### config.mk
export PLATFORM = ihp-sg13g2
export DESIGN_NAME = light_mode_decoder
export DESIGN_NICKNAME = d
export VERILOG_FILES = /design/src/rtl/light_mode_decoder.sv
export SDC_FILE = /design/constraint.sdc
export NUM_CORES = 1
export LEC_CHECK = 0
export ABC_CLOCK_PERIOD_IN_PS = 1300
export BUFFER_PORTS_ARGS = -buffer_cell sg13g2_buf_4
export CAP_MARGIN = 30
export CORE_MARGIN = 17
export CORE_UTILIZATION = 54
export DETAILED_ROUTE_END_ITERATION = 12
export PLACE_DENSITY = 0.77
export SLEW_MARGIN = 10
export SYNTH_ARGS = -nofsm -noshare
export SYNTH_HDL_FRONTEND = slang
export SYNTH_SLANG_ARGS = --single-unit
### constraint.sdc
create_clock -name clk -period 1.3 [get_ports clk]
set_clock_uncertainty 0.15 [all_clocks]
set_input_delay 0.26 -clock clk [delete_from_list [all_inputs] [get_ports clk]]
set_output_delay 0.26 -clock clk [all_outputs]
set_load 0.02 [all_outputs]
### src/rtl/light_mode_decoder.sv
// Receive-side bike-light mode decoder: glitch-filters the 2-bit mode code,
// decodes it to a one-hot state and drives the matching light waveform.
module light_mode_decoder #(
    parameter int unsigned FILTER_CYCLES = 2,
    parameter int unsigned BLINK_HALF    = 62500000,
    parameter int unsigned BLINK_CNT_W   = 27,
    parameter int unsigned DIM_PERIOD    = 16,
    parameter int unsigned DIM_DUTY      = 4
) (
    input  logic       clk,
    input  logic       reset_n,
    input  logic [1:0] code,
    output logic [3:0] state,
    output logic       light_out,
    output logic       mode_changed
);

    localparam int unsigned FILT_W = $clog2(FILTER_CYCLES + 1);
    localparam int unsigned PWM_W  = (DIM_PERIOD > 1) ? $clog2(DIM_PERIOD) : 1;

    localparam logic [FILT_W-1:0]      FILT_FULL  = FILT_W'(FILTER_CYCLES);
    localparam logic [BLINK_CNT_W-1:0] BLINK_LAST = BLINK_CNT_W'(BLINK_HALF - 1);
    localparam logic [PWM_W-1:0]       PWM_LAST   = PWM_W'(DIM_PERIOD - 1);

    localparam logic [3:0] ST_OFF   = 4'b0001;
    localparam logic [3:0] ST_ON    = 4'b0010;
    localparam logic [3:0] ST_BLINK = 4'b0100;
    localparam logic [3:0] ST_DIM   = 4'b1000;

    logic [1:0]             filt_sample_q, filt_sample_d;
    logic [FILT_W-1:0]      filt_cnt_q, filt_cnt_d;
    logic [BLINK_CNT_W-1:0] blink_cnt_q, blink_cnt_d;
    logic                   blink_phase_q, blink_phase_d;
    logic [PWM_W-1:0]       pwm_cnt_q, pwm_cnt_d;
    logic [3:0]             state_d, code_state;
    logic                   light_d, changed_d;

    always_comb begin
        // NOTE: every signal driven here gets a default first, so no path can leave one unassigned and infer a latch.
        filt_sample_d = filt_sample_q;
        filt_cnt_d    = filt_cnt_q;
        state_d       = state;
        light_d       = 1'b0;
        changed_d     = 1'b0;
        blink_cnt_d   = '0;
        blink_phase_d = 1'b1;
        pwm_cnt_d     = '0;
        code_state    = ST_OFF << code;

        if (code == filt_sample_q) begin
            if (filt_cnt_q != FILT_FULL) filt_cnt_d = filt_cnt_q + FILT_W'(1);
        end else begin
            filt_sample_d = code;
            filt_cnt_d    = FILT_W'(1);
        end

        // A real mode change restarts every waveform generator from its first cycle.
        if (filt_cnt_d == FILT_FULL && code_state != state) begin
            state_d   = code_state;
            changed_d = 1'b1;
            light_d   = (code_state == ST_ON) || (code_state == ST_BLINK) ||
                        ((code_state == ST_DIM) && (DIM_DUTY != 0));
        end else begin
            case (state)
                ST_ON: light_d = 1'b1;
                ST_BLINK: begin
                    if (blink_cnt_q == BLINK_LAST) begin
                        blink_cnt_d   = '0;
                        blink_phase_d = ~blink_phase_q;
                    end else begin
                        blink_cnt_d   = blink_cnt_q + BLINK_CNT_W'(1);
                        blink_phase_d = blink_phase_q;
                    end
                    light_d = blink_phase_d;
                end
                ST_DIM: begin
                    pwm_cnt_d = (pwm_cnt_q == PWM_LAST) ? '0 : pwm_cnt_q + PWM_W'(1);
                    light_d   = (32'(pwm_cnt_d) < DIM_DUTY);
                end
                default: light_d = 1'b0;
            endcase
        end
    end

    // NOTE: sequential state uses non-blocking assignments so all registers update together on the edge.
    always_ff @(posedge clk or negedge reset_n) begin
        if (!reset_n) begin
            filt_sample_q <= 2'b00;
            filt_cnt_q    <= '0;
            blink_cnt_q   <= '0;
            blink_phase_q <= 1'b1;
            pwm_cnt_q     <= '0;
            state         <= ST_OFF;
            light_out     <= 1'b0;
            mode_changed  <= 1'b0;
        end else begin
            filt_sample_q <= filt_sample_d;
            filt_cnt_q    <= filt_cnt_d;
            blink_cnt_q   <= blink_cnt_d;
            blink_phase_q <= blink_phase_d;
            pwm_cnt_q     <= pwm_cnt_d;
            state         <= state_d;
            light_out     <= light_d;
            mode_changed  <= changed_d;
        end
    end

endmodule

After elaboration in Yosys (flattened, before gate mapping) --
Cells that the tools add are included.
Storage, ports and cells: RAM bits 0, logic and storage cells 43, register bits 42, memories 0, bits in read-only memories 0, input bits 4, latch bits 0, output and inout port bits 6
Operators by class: reductions and logical operators 3, $mul 0, mux-type cells 14, bitwise logic cells 1, divide/modulo/power cells 0, equal/unequal tests 12, $add $sub $neg 3, magnitude comparators 1, shift-type cells 1
Operators with widths (count):
- 2-to-1 mux 27 bit | 3
- adder 27 x 1 -> 27 bit, second input constant | 1
- equality test 27 x 26 -> 1 bit, second input constant | 1
- equality test 4 bit, second input constant | 3
- 2-to-1 mux 4 bit | 3
- equality test 4 x 2 -> 1 bit, second input constant | 2
- equality test 4 x 3 -> 1 bit, second input constant | 2
- 2-to-1 mux 1 bit | 5
- adder 4 x 1 -> 4 bit, second input constant | 1
- less-than comparator 4 x 3 -> 1 bit, second input constant | 1
- 2-to-1 mux 2 bit | 2
- != test 4 bit | 1
- left shift 1 x 2 -> 4 bit, first input constant | 1
- case mux 1 bit (3 select lines) | 1
- adder 2 x 1 -> 2 bit, second input constant | 1
- equality test 2 bit | 1
- equality test 2 bit, second input constant | 1
- logical OR 1 bit | 2
- != test 2 bit, second input constant | 1
- logical AND 1 bit | 1
- NOT 1 bit | 1

Logic depth before layout (Yosys ltp) --
Gate-level depths: netlist of run 1.
depth after elaboration 6, depth in mapped cells 9, mapped depth without buffers 6

Worst setup path before layout of run 1 --
Ideal clock, no wire load.
kind input to register, start point in code[0], end point reg blink_cnt_q[13], path slack -51 ps, cell stages on the path 9, library setup time 121 ps, data required time 1029 ps, arrival time 1079 ps, cells stage by stage buf_8 -> xnor2_1 -> and3_2 -> nand3b_1 -> nand4_1 -> buf_2 -> nand2b_2 -> buf_4 -> nor2_1
On the way: word-level cells in the longest chain between the ends 5, elaborated cells between the ends (all ways) 7, classes of those cells eq/ne (3); shift (1); mux (2); reduce/logical (1)
RTL lines:
- start: declaration | RTL line 12 | input logic [1:0] code,
- equality test 2 bit | RTL line 50 | if (code == filt_sample_q) begin
- 2-to-1 mux 2 bit | RTL line 50
- named net filt_cnt_d[1] | RTL line 31 | logic [FILT_W-1:0] filt_cnt_q, filt_cnt_d;
- equality test 2 bit | RTL line 58 | if (filt_cnt_d == FILT_FULL && code_state != state) begin
- logical AND 1 bit | RTL line 58
- 2-to-1 mux 27 bit | RTL line 58
- named net blink_cnt_d[13] | RTL line 32 | logic [BLINK_CNT_W-1:0] blink_cnt_q, blink_cnt_d;
- end signal: assignment | RTL line 99 | blink_cnt_q <= blink_cnt_d;
- end: declaration | RTL line 32
The timed path passes the listed nets, and every way through them passes these cells. A chain may end at the register's enable or synchronous reset.

Worst setup path in the final report of run 1 --
start point reg state[2], end point reg state[2]
On the way: word-level cells in the longest chain between the ends 2
RTL lines:
- start: declaration | RTL line 13 | output logic [3:0] state,
- start signal: assignment | RTL line 102 | state <= state_d;
- != test 4 bit | RTL line 58
- logical AND 1 bit | RTL line 58
Every way passes these cells.

==> results of run 1 <==
## repair_timing
action	4_1_cts	5_1_grt
endpoints found under the hold margin	1	0
resized for setup	7	19
setup buffers	8	29
hold buffers	1	0
endpoints found under the setup margin	29	38
pin swaps	9	21
## registers in the layout, summed over array words and instances, names as in the netlist
| signal | cells |
|---|---|
| filt_cnt_q | 2 |
| state | 4 |
| filt_sample_q | 2 |
| mode_changed | 1 |
| light_out | 1 |
| blink_cnt_q | 27 |
| blink_phase_q | 1 |
| pwm_cnt_q | 4 |
## critical path: cells and delay by family (launching register included)
family	cells	cell delay, ns
AOI/OAI and AO/OA	3	0.31
muxes	1	0.13
DFF	1	0.20
buffers and inverters	3	0.31
and+or+nand+nor	1	0.10
## placed cells by master, fill, tap and decap left out, drive strengths merged
cell type	Yosys	routed
buf	7	110
dfrbpq	42	42
nor2	37	37
xor2	22	22
nand3	14	14
nand2	13	13
xnor2	11	11
inv	4	10
nand4	8	8
and2	6	6
nand2b	6	6
o21ai	5	5
nor2b	4	4
and4	4	4
and3	4	4
nor3	4	4
mux2	3	3
nor4	3	3
or2	2	2
a21oi	2	2
nand3b	1	1
a221oi	1	1
a21o	1	1
dlygate4sd3	0	1
## worst paths after layout
check / to / slack, ns / startpoint / cells past startpoint
max in group asynchronous: mode_changed / 0.62 / reset_n / 3
min reg2reg: pwm_cnt_q[0] / 0.19 / pwm_cnt_q[0] / 1
min in group asynchronous: blink_cnt_q[24] / 0.08 / reset_n / 1
max reg2reg: state[2] / -0.04 / state[2] / 8
max: state[2] / -0.04 / state[2] / 8
min: filt_sample_q[1] / 0.07 / code[1] / 2
## metrics by stage
step	instance area (sq um)	power [uW]
finish	4820	3130
global route	4820	3260
CTS	4620	3080
detailed placement	4360	2480
global placement	4360	2460
floorplan	3810	2240
## layer usage
metal / vias to the layer above / wire (microns)
Metal5: - / 0
Metal4: 0 / 341
Metal3: 63 / 2390
Metal2: 793 / 3820
Metal1: 939 / -
## layout make-up
| cell class | count | area share |
|---|---|---|
| Sequential cell | 42 | 0.429 |
| Multi-Input combinational cell | 151 | 0.345 |
| Timing Repair Buffer | 102 | 0.188 |
| Clock buffer | 9 | 0.0271 |
| Clock inverter | 6 | 0.00677 |
| Inverter | 4 | 0.00451 |
## cell families after synthesis
group / after synthesis / synth area share
mux: 3 / 0.0146
compound gates: 9 / 0.0243
flops: 42 / 0.550
simple gates: 106 / 0.256
buf+inv: 11 / 0.0267
xor+xnor: 33 / 0.128
## power by group through the flow
| stage | Sequential [uW] | Combinational [uW] | Clock [uW] |
|---|---|---|---|
| floorplan | 1990 | 255 | 0 |
| global placement | 1950 | 507 | 0 |
| detailed placement | 1950 | 530 | 0 |
| CTS | 1930 | 564 | 578 |
| global route | 1940 | 685 | 635 |
| finish | 1930 | 634 | 561 |
==> impl_metrics.env, run 1 <==
export IMPL_status="finished, violations left"
export IMPL_violations="setup timing"
export IMPL_routed_wl_microns=6550
export IMPL_grt_usage=0.0679
export IMPL_syn_num_nets=208
export IMPL_vias_per_cell=5.72
export IMPL_die_w_microns=117
export IMPL_synth_distinct_cells=31
export IMPL_tightestPinTransition_ns=0.222
export IMPL_max_freq_mhz=745
export IMPL_ys_top_cells_by_area="dfrbpq_1, xor2_1, nor2_1"
export IMPL_grt_pass1_wl_microns=10300
export IMPL_cpMaxStageDelayCell="dfrbpq_2"
export IMPL_path_clk_slew_ns=0.05
export IMPL_synth_common_cells="dfrbpq_1, nor2_1, xor2_1, nand3_1, nand2_1"
export IMPL_vias=1795
export IMPL_taps=0
export IMPL_p_seq_frac=0.618
export IMPL_nets=314
export IMPL_multi_input_area_sq_um=1660
export IMPL_maxCapViolations=0
export IMPL_cts_root_buf="buf_4"
export IMPL_path_max_fanout=5
export IMPL_placementRows=21
export IMPL_vdd_ir_drop_max_mv=5.90
export IMPL_fin_util=0.736
export IMPL_ant_nets=0
export IMPL_min_period_ns=1.34
export IMPL_drt_iter0_drc=104
export IMPL_start_util=0.570
export IMPL_post_synth_top_count_cell="dfrbpq_1"
export IMPL_cts_buffers=9
export IMPL_antenna_found_initial=0
export IMPL_synth_cells=204
export IMPL_dr_pass1_iters=4
export IMPL_layout_area_seq_sq_um=2070
export IMPL_drc=0
export IMPL_hold_violations=0
export IMPL_diodes=0
export IMPL_fin_ws_ns=-0.0430
export IMPL_slowest_delay_ns=0.20
export IMPL_syn_to_final_growth_pct=29.0
export IMPL_slew_violations=0
export IMPL_yosys_area_top_type_share=0.550
export IMPL_dp_worst_setup_slack_ns=-0.151
export IMPL_clk_latency_ns=0.23
export IMPL_crit_required_ns=1.25
export IMPL_intPower_uw=2460
export IMPL_yosysSeqAreaShare=0.550
export IMPL_io_buffer_count=9
export IMPL_grt_max_degree=9
export IMPL_p_sw_frac=0.214
export IMPL_htreeDepth=3
export IMPL_synth_area_sq_um=3740
export IMPL_cp_end_kind="flip-flop"
export IMPL_timing_final_crit_share=1.03
export IMPL_die_area_sq_um=13700
export IMPL_ys_warn_count=1
export IMPL_place_gp_congestion=0.495
export IMPL_layout_drive_gt1_share=0.210
export IMPL_syn_avg_cell_area_sq_um=18.3
export IMPL_layoutNonFillerInstCount=314
export IMPL_worstSetupPathType="reg -> reg"
export IMPL_nFillCells=275
export IMPL_timing_setup_tns_ns=-0.491
export IMPL_dp_hpwl_microns=4740
export IMPL_place_inst=275
export IMPL_clock_power_share=0.179
export IMPL_yosys_area_top_type="dfrbpq_1"
export IMPL_net_switching_power_uw=670
export IMPL_use_metal2=0.192
export IMPL_critPathLaunchType="flip-flop"
export IMPL_yosys_most_used_dff="dfrbpq_1"
export IMPL_wl_per_cell_microns=20.9
export IMPL_grt_setup_unrepaired="true"
export IMPL_worstPathArrival_ns=1.30
export IMPL_io_pins=10
export IMPL_worstPathCellList="nand2b_1 -> mux2_1 -> o21ai_1 -> buf_1 -> a221oi_1 -> buf_2 -> buf_1 -> o21ai_1"
export IMPL_ys_ff_latch=42
export IMPL_use_metal4=0.00312
export IMPL_combPwrFrac=0.203
export IMPL_finalSetupViolCount=19
export IMPL_clock_sinks=42
export IMPL_cts_tree="done"
export IMPL_fin_hold_ws_ns=0.0686
export IMPL_core_area_sq_um=6550
export IMPL_leakagePower_uw=0.139
export IMPL_clockBufferDepth=2
export IMPL_busiest_layer="Metal2"
export IMPL_power_density_nw_per_um2=649
export IMPL_grt_overflow_total=0
export IMPL_grt_use_metal3=0.0904
export IMPL_hp_class="in -> reg"
export IMPL_grt_pass1_vias=1699
export IMPL_slew_headroom=0.911
export IMPL_chipHeight_microns=117
export IMPL_drv_fanout=0
Power figures use the tool's default switching activity.
==> inputs of run 2 (changes only) <==
--- a/config.mk
+++ b/config.mk
@@ -5,6 +5,7 @@
 export SDC_FILE = /design/constraint.sdc
 export NUM_CORES = 1
 export LEC_CHECK = 0
+export ABC_AREA = 1
 export ABC_CLOCK_PERIOD_IN_PS = 1300
 export BUFFER_PORTS_ARGS = -buffer_cell sg13g2_buf_4
 export CAP_MARGIN = 30
==> run 2 against run 1 <==
The run still ends with setup timing unresolved. Critical endpoint is now blink_cnt_q[21]. Largest power group unchanged. Highest routed layer unchanged. Fmax is 16% lower. Non-clock buffer count is 1 higher. Worst setup slack worse by 0.26 ns. Largest cell class unchanged. Count of clock-buffer cells in the layout is 1 higher.
==> impl_metrics.env, run 2 <==
export IMPL_cp_startpoint="blink_cnt_q[2]"
export IMPL_synth_cells=233
export IMPL_start_util=0.560
export IMPL_routed_wl_microns=7010
export IMPL_diodes=0
export IMPL_cp_endpoint="blink_cnt_q[21]"
export IMPL_grt_max_degree=9
export IMPL_io_buffer_count=9
export IMPL_dp_hpwl_microns=4650
export IMPL_largest_reg_flops=27
export IMPL_ant_nets=0
export IMPL_finalSetupViolCount=21
export IMPL_maxCapViolations=0
export IMPL_crit_buf_inv=5
export IMPL_top_register="blink_cnt_q"
export IMPL_hp_class="in -> async"
export IMPL_slew_headroom=0.904
export IMPL_cpMostUsedCell="nor3_2"
export IMPL_layout_drive_gt1_share=0.304
export IMPL_fin_hold_ws_ns=0.0887
export IMPL_cts_buffers=9
export IMPL_leakagePower_uw=0.126
export IMPL_fin_ws_ns=-0.307
export IMPL_r2r_slack_ns=-0.31
export IMPL_crit_family="simple AND/OR/NAND/NOR gates"
export IMPL_max_freq_mhz=622
export IMPL_syn_num_nets=237
export IMPL_vdd_ir_drop_max_mv=14.5
export IMPL_rr_worst_depth=12
export IMPL_post_synth_top_count_cell="dfrbpq_1"
export IMPL_placementRows=21
export IMPL_critPathLaunchType="flip-flop"
export IMPL_synth_distinct_cells=23
export IMPL_htreeDepth=3
export IMPL_fin_util=0.773
export IMPL_vias_per_cell=5.52
export IMPL_ys_ff_latch=42
export IMPL_grt_pass1_vias=1872
export IMPL_finalPower_uw=3000
export IMPL_yosys_area_top_type="dfrbpq_1"
export IMPL_syn_avg_cell_area_sq_um=15.6
export IMPL_crit_cells=12
export IMPL_min_period_ns=1.61
export IMPL_final_cell_mix="buf_1, dfrbpq_1, inv_1"
export IMPL_status="finished, violations left"
export IMPL_drv_fanout=0
export IMPL_die_w_microns=116
export IMPL_reg2reg_from="blink_cnt_q[2]"
export IMPL_yosys_area_top_type_share=0.567
export IMPL_path_max_fanout=4
export IMPL_wl_per_cell_microns=20.1
export IMPL_drc=0
export IMPL_antenna_found_initial=0
export IMPL_cts_root_buf="buf_4"
export IMPL_worstSetupPathType="reg -> reg"
export IMPL_ys_top_cells_by_area="dfrbpq_1, nor2_1, nor3_1"
export IMPL_clk_latency_ns=0.23
export IMPL_taps=0
export IMPL_yosysSeqAreaShare=0.567
export IMPL_ys_warn_count=1
export IMPL_timing_setup_tns_ns=-2.73
export IMPL_chipHeight_microns=116
export IMPL_core_area_sq_um=6480
export IMPL_placed_area_sq_um=4320
export IMPL_cts_tree="done"
export IMPL_reg_largest_list="blink_cnt_q x27, pwm_cnt_q x4, state x4"
export IMPL_power_density_nw_per_um2=598
export IMPL_hold_violations=0
export IMPL_place_gp_congestion=0.503
export IMPL_grt_overflow_total=0
export IMPL_synth_common_cells="dfrbpq_1, nor2_1, inv_1, nand2_1, nor3_1"
export IMPL_cpMaxStageDelayCell="dfrbpq_1"
export IMPL_drt_iter0_drc=106
export IMPL_mostFrequentLayoutCell="buf_1"
export IMPL_path_clk_slew_ns=0.04
export IMPL_slew_violations=0
export IMPL_synth_area_sq_um=3630
export IMPL_crit_required_ns=1.25
export IMPL_worst_r2r_endpoint="blink_cnt_q[21]"
export IMPL_clock_sinks=42
export IMPL_timing_final_crit_share=1.24
export IMPL_grt_pass1_wl_microns=10700
export IMPL_die_area_sq_um=13400
export IMPL_dr_pass1_iters=4
export IMPL_nFillCells=259
export IMPL_slowest_delay_ns=0.21
export IMPL_violations="setup timing"
export IMPL_vias=1926
export IMPL_syn_to_final_growth_pct=38.1
export IMPL_nets=348
export IMPL_worstPathCellList="inv_2 -> nor3_2 -> nand4_1 -> buf_2 -> nor3_2 -> buf_1 -> nand4_1 -> buf_2 -> nor3_2 -> buf_1 -> nor2_1 -> nor3_2"
export IMPL_worstPathArrival_ns=1.56
export IMPL_io_pins=10
export IMPL_finalInstanceArea_sq_um=5010
export IMPL_cp_end_kind="flip-flop"
export IMPL_tightestPinTransition_ns=0.241
export IMPL_clockBufferDepth=2
export IMPL_grt_usage=0.0698
export IMPL_yosys_most_used_dff="dfrbpq_1"
export IMPL_grt_setup_unrepaired="true"
run 2: cell types whose count changed after synthesis, sizes merged, moves of 5 or more:
cell   change
and2       -5
inv       +30
xor2      -21
a21oi      +5
nor2       +5
xnor2      -8
nor3      +27
nand2     +18
run 2: worst register-to-register path: stages (launching register included):
cell      delay (ns)
dfrbpq_1        0.21
inv_2           0.05
nor3_2          0.10
nand4_1         0.10
buf_2           0.11
nor3_2          0.08
buf_1           0.10
nand4_1         0.09
buf_2           0.11
nor3_2          0.12
buf_1           0.11
nor2_1          0.05
nor3_2          0.09
run 2: worst min path at each step:
stage | startpoint | endpoint | slack, ns | cells past startpoint
after floorplan | pwm_cnt_q[0] | pwm_cnt_q[0] | 0.1 | 1
after global placement | pwm_cnt_q[0] | pwm_cnt_q[0] | 0.11 | 1
after detailed placement | pwm_cnt_q[0] | pwm_cnt_q[0] | 0.11 | 1
after CTS | reset_n | pwm_cnt_q[3] | 0.08 | 1
after global routing | reset_n | pwm_cnt_q[3] | 0.07 | 1
final | reset_n | blink_cnt_q[21] | 0.09 | 1
run 2: cell type report:
| class | count | area [sq um] | share of cell area |
|---|---|---|---|
| Inverter | 34 | 209 | 0.0417 |
| Timing Repair Buffer | 103 | 982 | 0.196 |
| Multi-Input combinational cell | 154 | 1580 | 0.316 |
| Clock inverter | 6 | 32.7 | 0.00652 |
| Sequential cell | 42 | 2070 | 0.413 |
| Clock buffer | 10 | 138 | 0.0275 |
run 2: what timing repair did:
action / CTS / global route
gates resized for setup: 35 / 37
endpoints found under the setup margin: 27 / 36
setup buffers: 15 / 10
hold endpoints to repair: 2 / 0
hold buffers: 2 / 0
pin swaps: 11 / 9
run 2: metal layers:
metal   track usage  up-vias  wire, microns
Metal3       0.0979       66           2690
Metal5            0        -              0
Metal2        0.195      845           3950
Metal1            -     1015              -
Metal4            0        0            369
run 2: per-stage QoR:
step           std cells  setup WS, ns
6_report             349        -0.307
5_1_grt              349        -0.427
4_1_cts              340        -0.229
3_5_place_dp         312        -0.241
3_3_place_gp         312        -0.202
2_1_floorplan        233        -0.174
run 2: power breakdown:
group / switching [uW] / internal (uW) / total, uW
registers: 39.9 / 1870 / 1910
logic: 267 / 248 / 515
clock network: 299 / 277 / 576
run 2: kinds of logic (layout without fill, tap and decap cells):
family | after synthesis | in the layout | synth area share
DFF | 42 | 42 | 0.567
buffers and inverters | 37 | 153 | 0.0580
AOI/OAI and AO/OA | 17 | 17 | 0.0445
xor gates and xnor gates | 4 | 4 | 0.0160
and+or+nand+nor | 133 | 133 | 0.314
==> inputs of run 3 (changes only) <==
--- a/config.mk
+++ b/config.mk
@@ -13,6 +13,7 @@
 export CORE_UTILIZATION = 54
 export DETAILED_ROUTE_END_ITERATION = 12
 export PLACE_DENSITY = 0.77
+export REMOVE_ABC_BUFFERS = 1
 export SLEW_MARGIN = 10
 export SYNTH_ARGS = -nofsm -noshare
 export SYNTH_HDL_FRONTEND = slang
==> run 3 against run 2 <==
The run still ends with setup timing unresolved. Worst setup slack improved by 0.036 ns. Largest power group unchanged. Cell area rose by 0.80%. Count of clock-buffer cells in the layout fell by 1.
==> impl_metrics.env, run 3 (synthesized netlist as in run 2, its figures left out) <==
export IMPL_min_period_ns=1.57
export IMPL_grt_usage=0.0741
export IMPL_drv_fanout=0
export IMPL_p_sw_frac=0.209
export IMPL_clock_power_share=0.188
export IMPL_critPathLaunchType="flip-flop"
export IMPL_die_w_microns=116
export IMPL_grt_setup_unrepaired="true"
export IMPL_leakagePower_uw=0.125
export IMPL_fin_hold_ws_ns=0.0934
export IMPL_antenna_found_initial=0
export IMPL_clockBufferDepth=2
export IMPL_taps=0
export IMPL_cts_root_buf="buf_4"
export IMPL_top_register="blink_cnt_q"
export IMPL_crit_required_ns=1.25
export IMPL_die_area_sq_um=13400
export IMPL_chipHeight_microns=116
export IMPL_fin_ws_ns=-0.271
export IMPL_cts_tree="done"
export IMPL_hold_violations=0
export IMPL_start_util=0.560
export IMPL_worstSetupPathType="reg -> reg"
export IMPL_grt_overflow_total=0
export IMPL_worstPathCellList="nand2_2 -> nor3_2 -> nand4_1 -> nor3_2 -> nand4_1 -> buf_2 -> buf_2 -> nor2_2 -> and2_2 -> nor2_2 -> nor3_2"
export IMPL_routed_wl_microns=7320
export IMPL_vias_per_cell=5.68
export IMPL_slew_headroom=0.903
export IMPL_path_max_fanout=3
export IMPL_crit_buf_inv=2
export IMPL_hp_class="in -> reg"
export IMPL_nets=344
export IMPL_tightestPinTransition_ns=0.243
export IMPL_dr_pass1_iters=4
export IMPL_diodes=0
export IMPL_crit_family="simple AND/OR/NAND/NOR gates"
export IMPL_mostFrequentLayoutCell="buf_1"
export IMPL_final_cell_mix="buf_1, dfrbpq_1, inv_1"
export IMPL_vias=1953
export IMPL_cpMaxStageDelayCell="dfrbpq_2"
export IMPL_reg_largest_list="blink_cnt_q x27, pwm_cnt_q x4, state x4"
export IMPL_core_area_sq_um=6480
export IMPL_combPwrFrac=0.185
export IMPL_status="finished, violations left"
export IMPL_layout_drive_gt1_share=0.346
export IMPL_net_switching_power_uw=643
export IMPL_slowest_delay_ns=0.19
export IMPL_max_freq_mhz=637
export IMPL_drt_iter0_drc=86
export IMPL_grt_pass1_wl_microns=11200
export IMPL_grt_max_degree=9
export IMPL_intPower_uw=2430
export IMPL_largest_reg_flops=27
export IMPL_htreeDepth=3
export IMPL_clock_sinks=42
export IMPL_finalInstanceArea_sq_um=5050
export IMPL_worstPathArrival_ns=1.52
export IMPL_cp_end_kind="flip-flop"
export IMPL_io_pins=10
export IMPL_dp_hpwl_microns=4630
export IMPL_maxCapViolations=0
export IMPL_violations="setup timing"
export IMPL_syn_to_final_growth_pct=39.2
export IMPL_cpMostUsedCell="nor3_2"
export IMPL_slew_violations=0
export IMPL_timing_setup_tns_ns=-3.52
export IMPL_p_seq_frac=0.627
export IMPL_cts_buffers=9
export IMPL_place_gp_congestion=0.475
export IMPL_wl_per_cell_microns=21.3
export IMPL_drc=0
export IMPL_clk_latency_ns=0.23
export IMPL_power_density_nw_per_um2=608
export IMPL_path_clk_slew_ns=0.04
export IMPL_finalSetupViolCount=23
export IMPL_grt_pass1_vias=1915
export IMPL_ant_nets=0
export IMPL_vdd_ir_drop_max_mv=6.63
export IMPL_placementRows=21
export IMPL_io_buffer_count=9
export IMPL_timing_final_crit_share=1.21
export IMPL_placed_area_sq_um=4280
run 3: cell types whose count changed in the layout (fill, tap and decap cells not counted), moves of 2 or more:
cell / change
buf_1: -13
buf_2: +6
nor2_1: -3
nor2_2: +3
a21oi_1: -2
a21oi_2: +2
run 3: tightest hold or removal path, stage by stage:
cell,delay (ns)
buf_4,0.07
nand2_2,0.05
o21ai_1,0.06
run 3: per-layer routing:
metal / track usage / wire, microns / up-vias
Metal1: - / - / 1011
Metal2: 0.201 / 4060 / 865
Metal3: 0.108 / 2750 / 77
Metal4: 0 / 508 / 0
Metal5: 0 / 0 / -
run 3: repair_timing:
item | 4_1_cts | 5_1_grt
endpoints found under the hold margin | 2 | 0
pin swaps | 11 | 19
endpoints found under the setup margin | 30 | 35
setup buffers | 20 | 15
hold buffers | 2 | 0
resized for setup | 23 | 63
run 3: power by group through the flow:
stage | Clock, uW | Sequential, uW | Combinational (uW)
5_1_grt | 637 | 1930 | 613
4_1_cts | 590 | 1910 | 447
3_3_place_gp | 0 | 1920 | 423
3_5_place_dp | 0 | 1930 | 428
2_1_floorplan | 0 | 1950 | 161
6_report | 576 | 1920 | 568
run 3: layout make-up:
type                            instances  area (sq um)
Clock buffer                            9           131
Clock inverter                          6          32.7
Fill cell                             261          1430
Inverter                               34           207
Multi-Input combinational cell        154          1600
Sequential cell                        42          2070
Timing Repair Buffer                   99          1010
run 3: final timing paths:
check,startpoint,to,slack [ns],depth (start not counted)
max,blink_cnt_q[1],blink_cnt_q[20],-0.27,11
min,code[1],state[2],0.09,3
max reg2reg,blink_cnt_q[1],blink_cnt_q[20],-0.27,11
min reg2reg,pwm_cnt_q[0],pwm_cnt_q[0],0.14,1
max in group asynchronous,reset_n,blink_cnt_q[20],0.60,2
min in group asynchronous,reset_n,pwm_cnt_q[0],0.10,1
run 3: through the flow:
stage / power, uW / setup WS, ns / util / instances
after detailed placement: 2360 / -0.276 / 0.661 / 306
after floorplan: 2120 / -0.255 / - / 230
after global routing: 3180 / -0.434 / 0.780 / 344
final: 3070 / -0.271 / 0.780 / 344
after global placement: 2350 / -0.210 / 0.661 / 306
after CTS: 2940 / -0.277 / 0.722 / 335
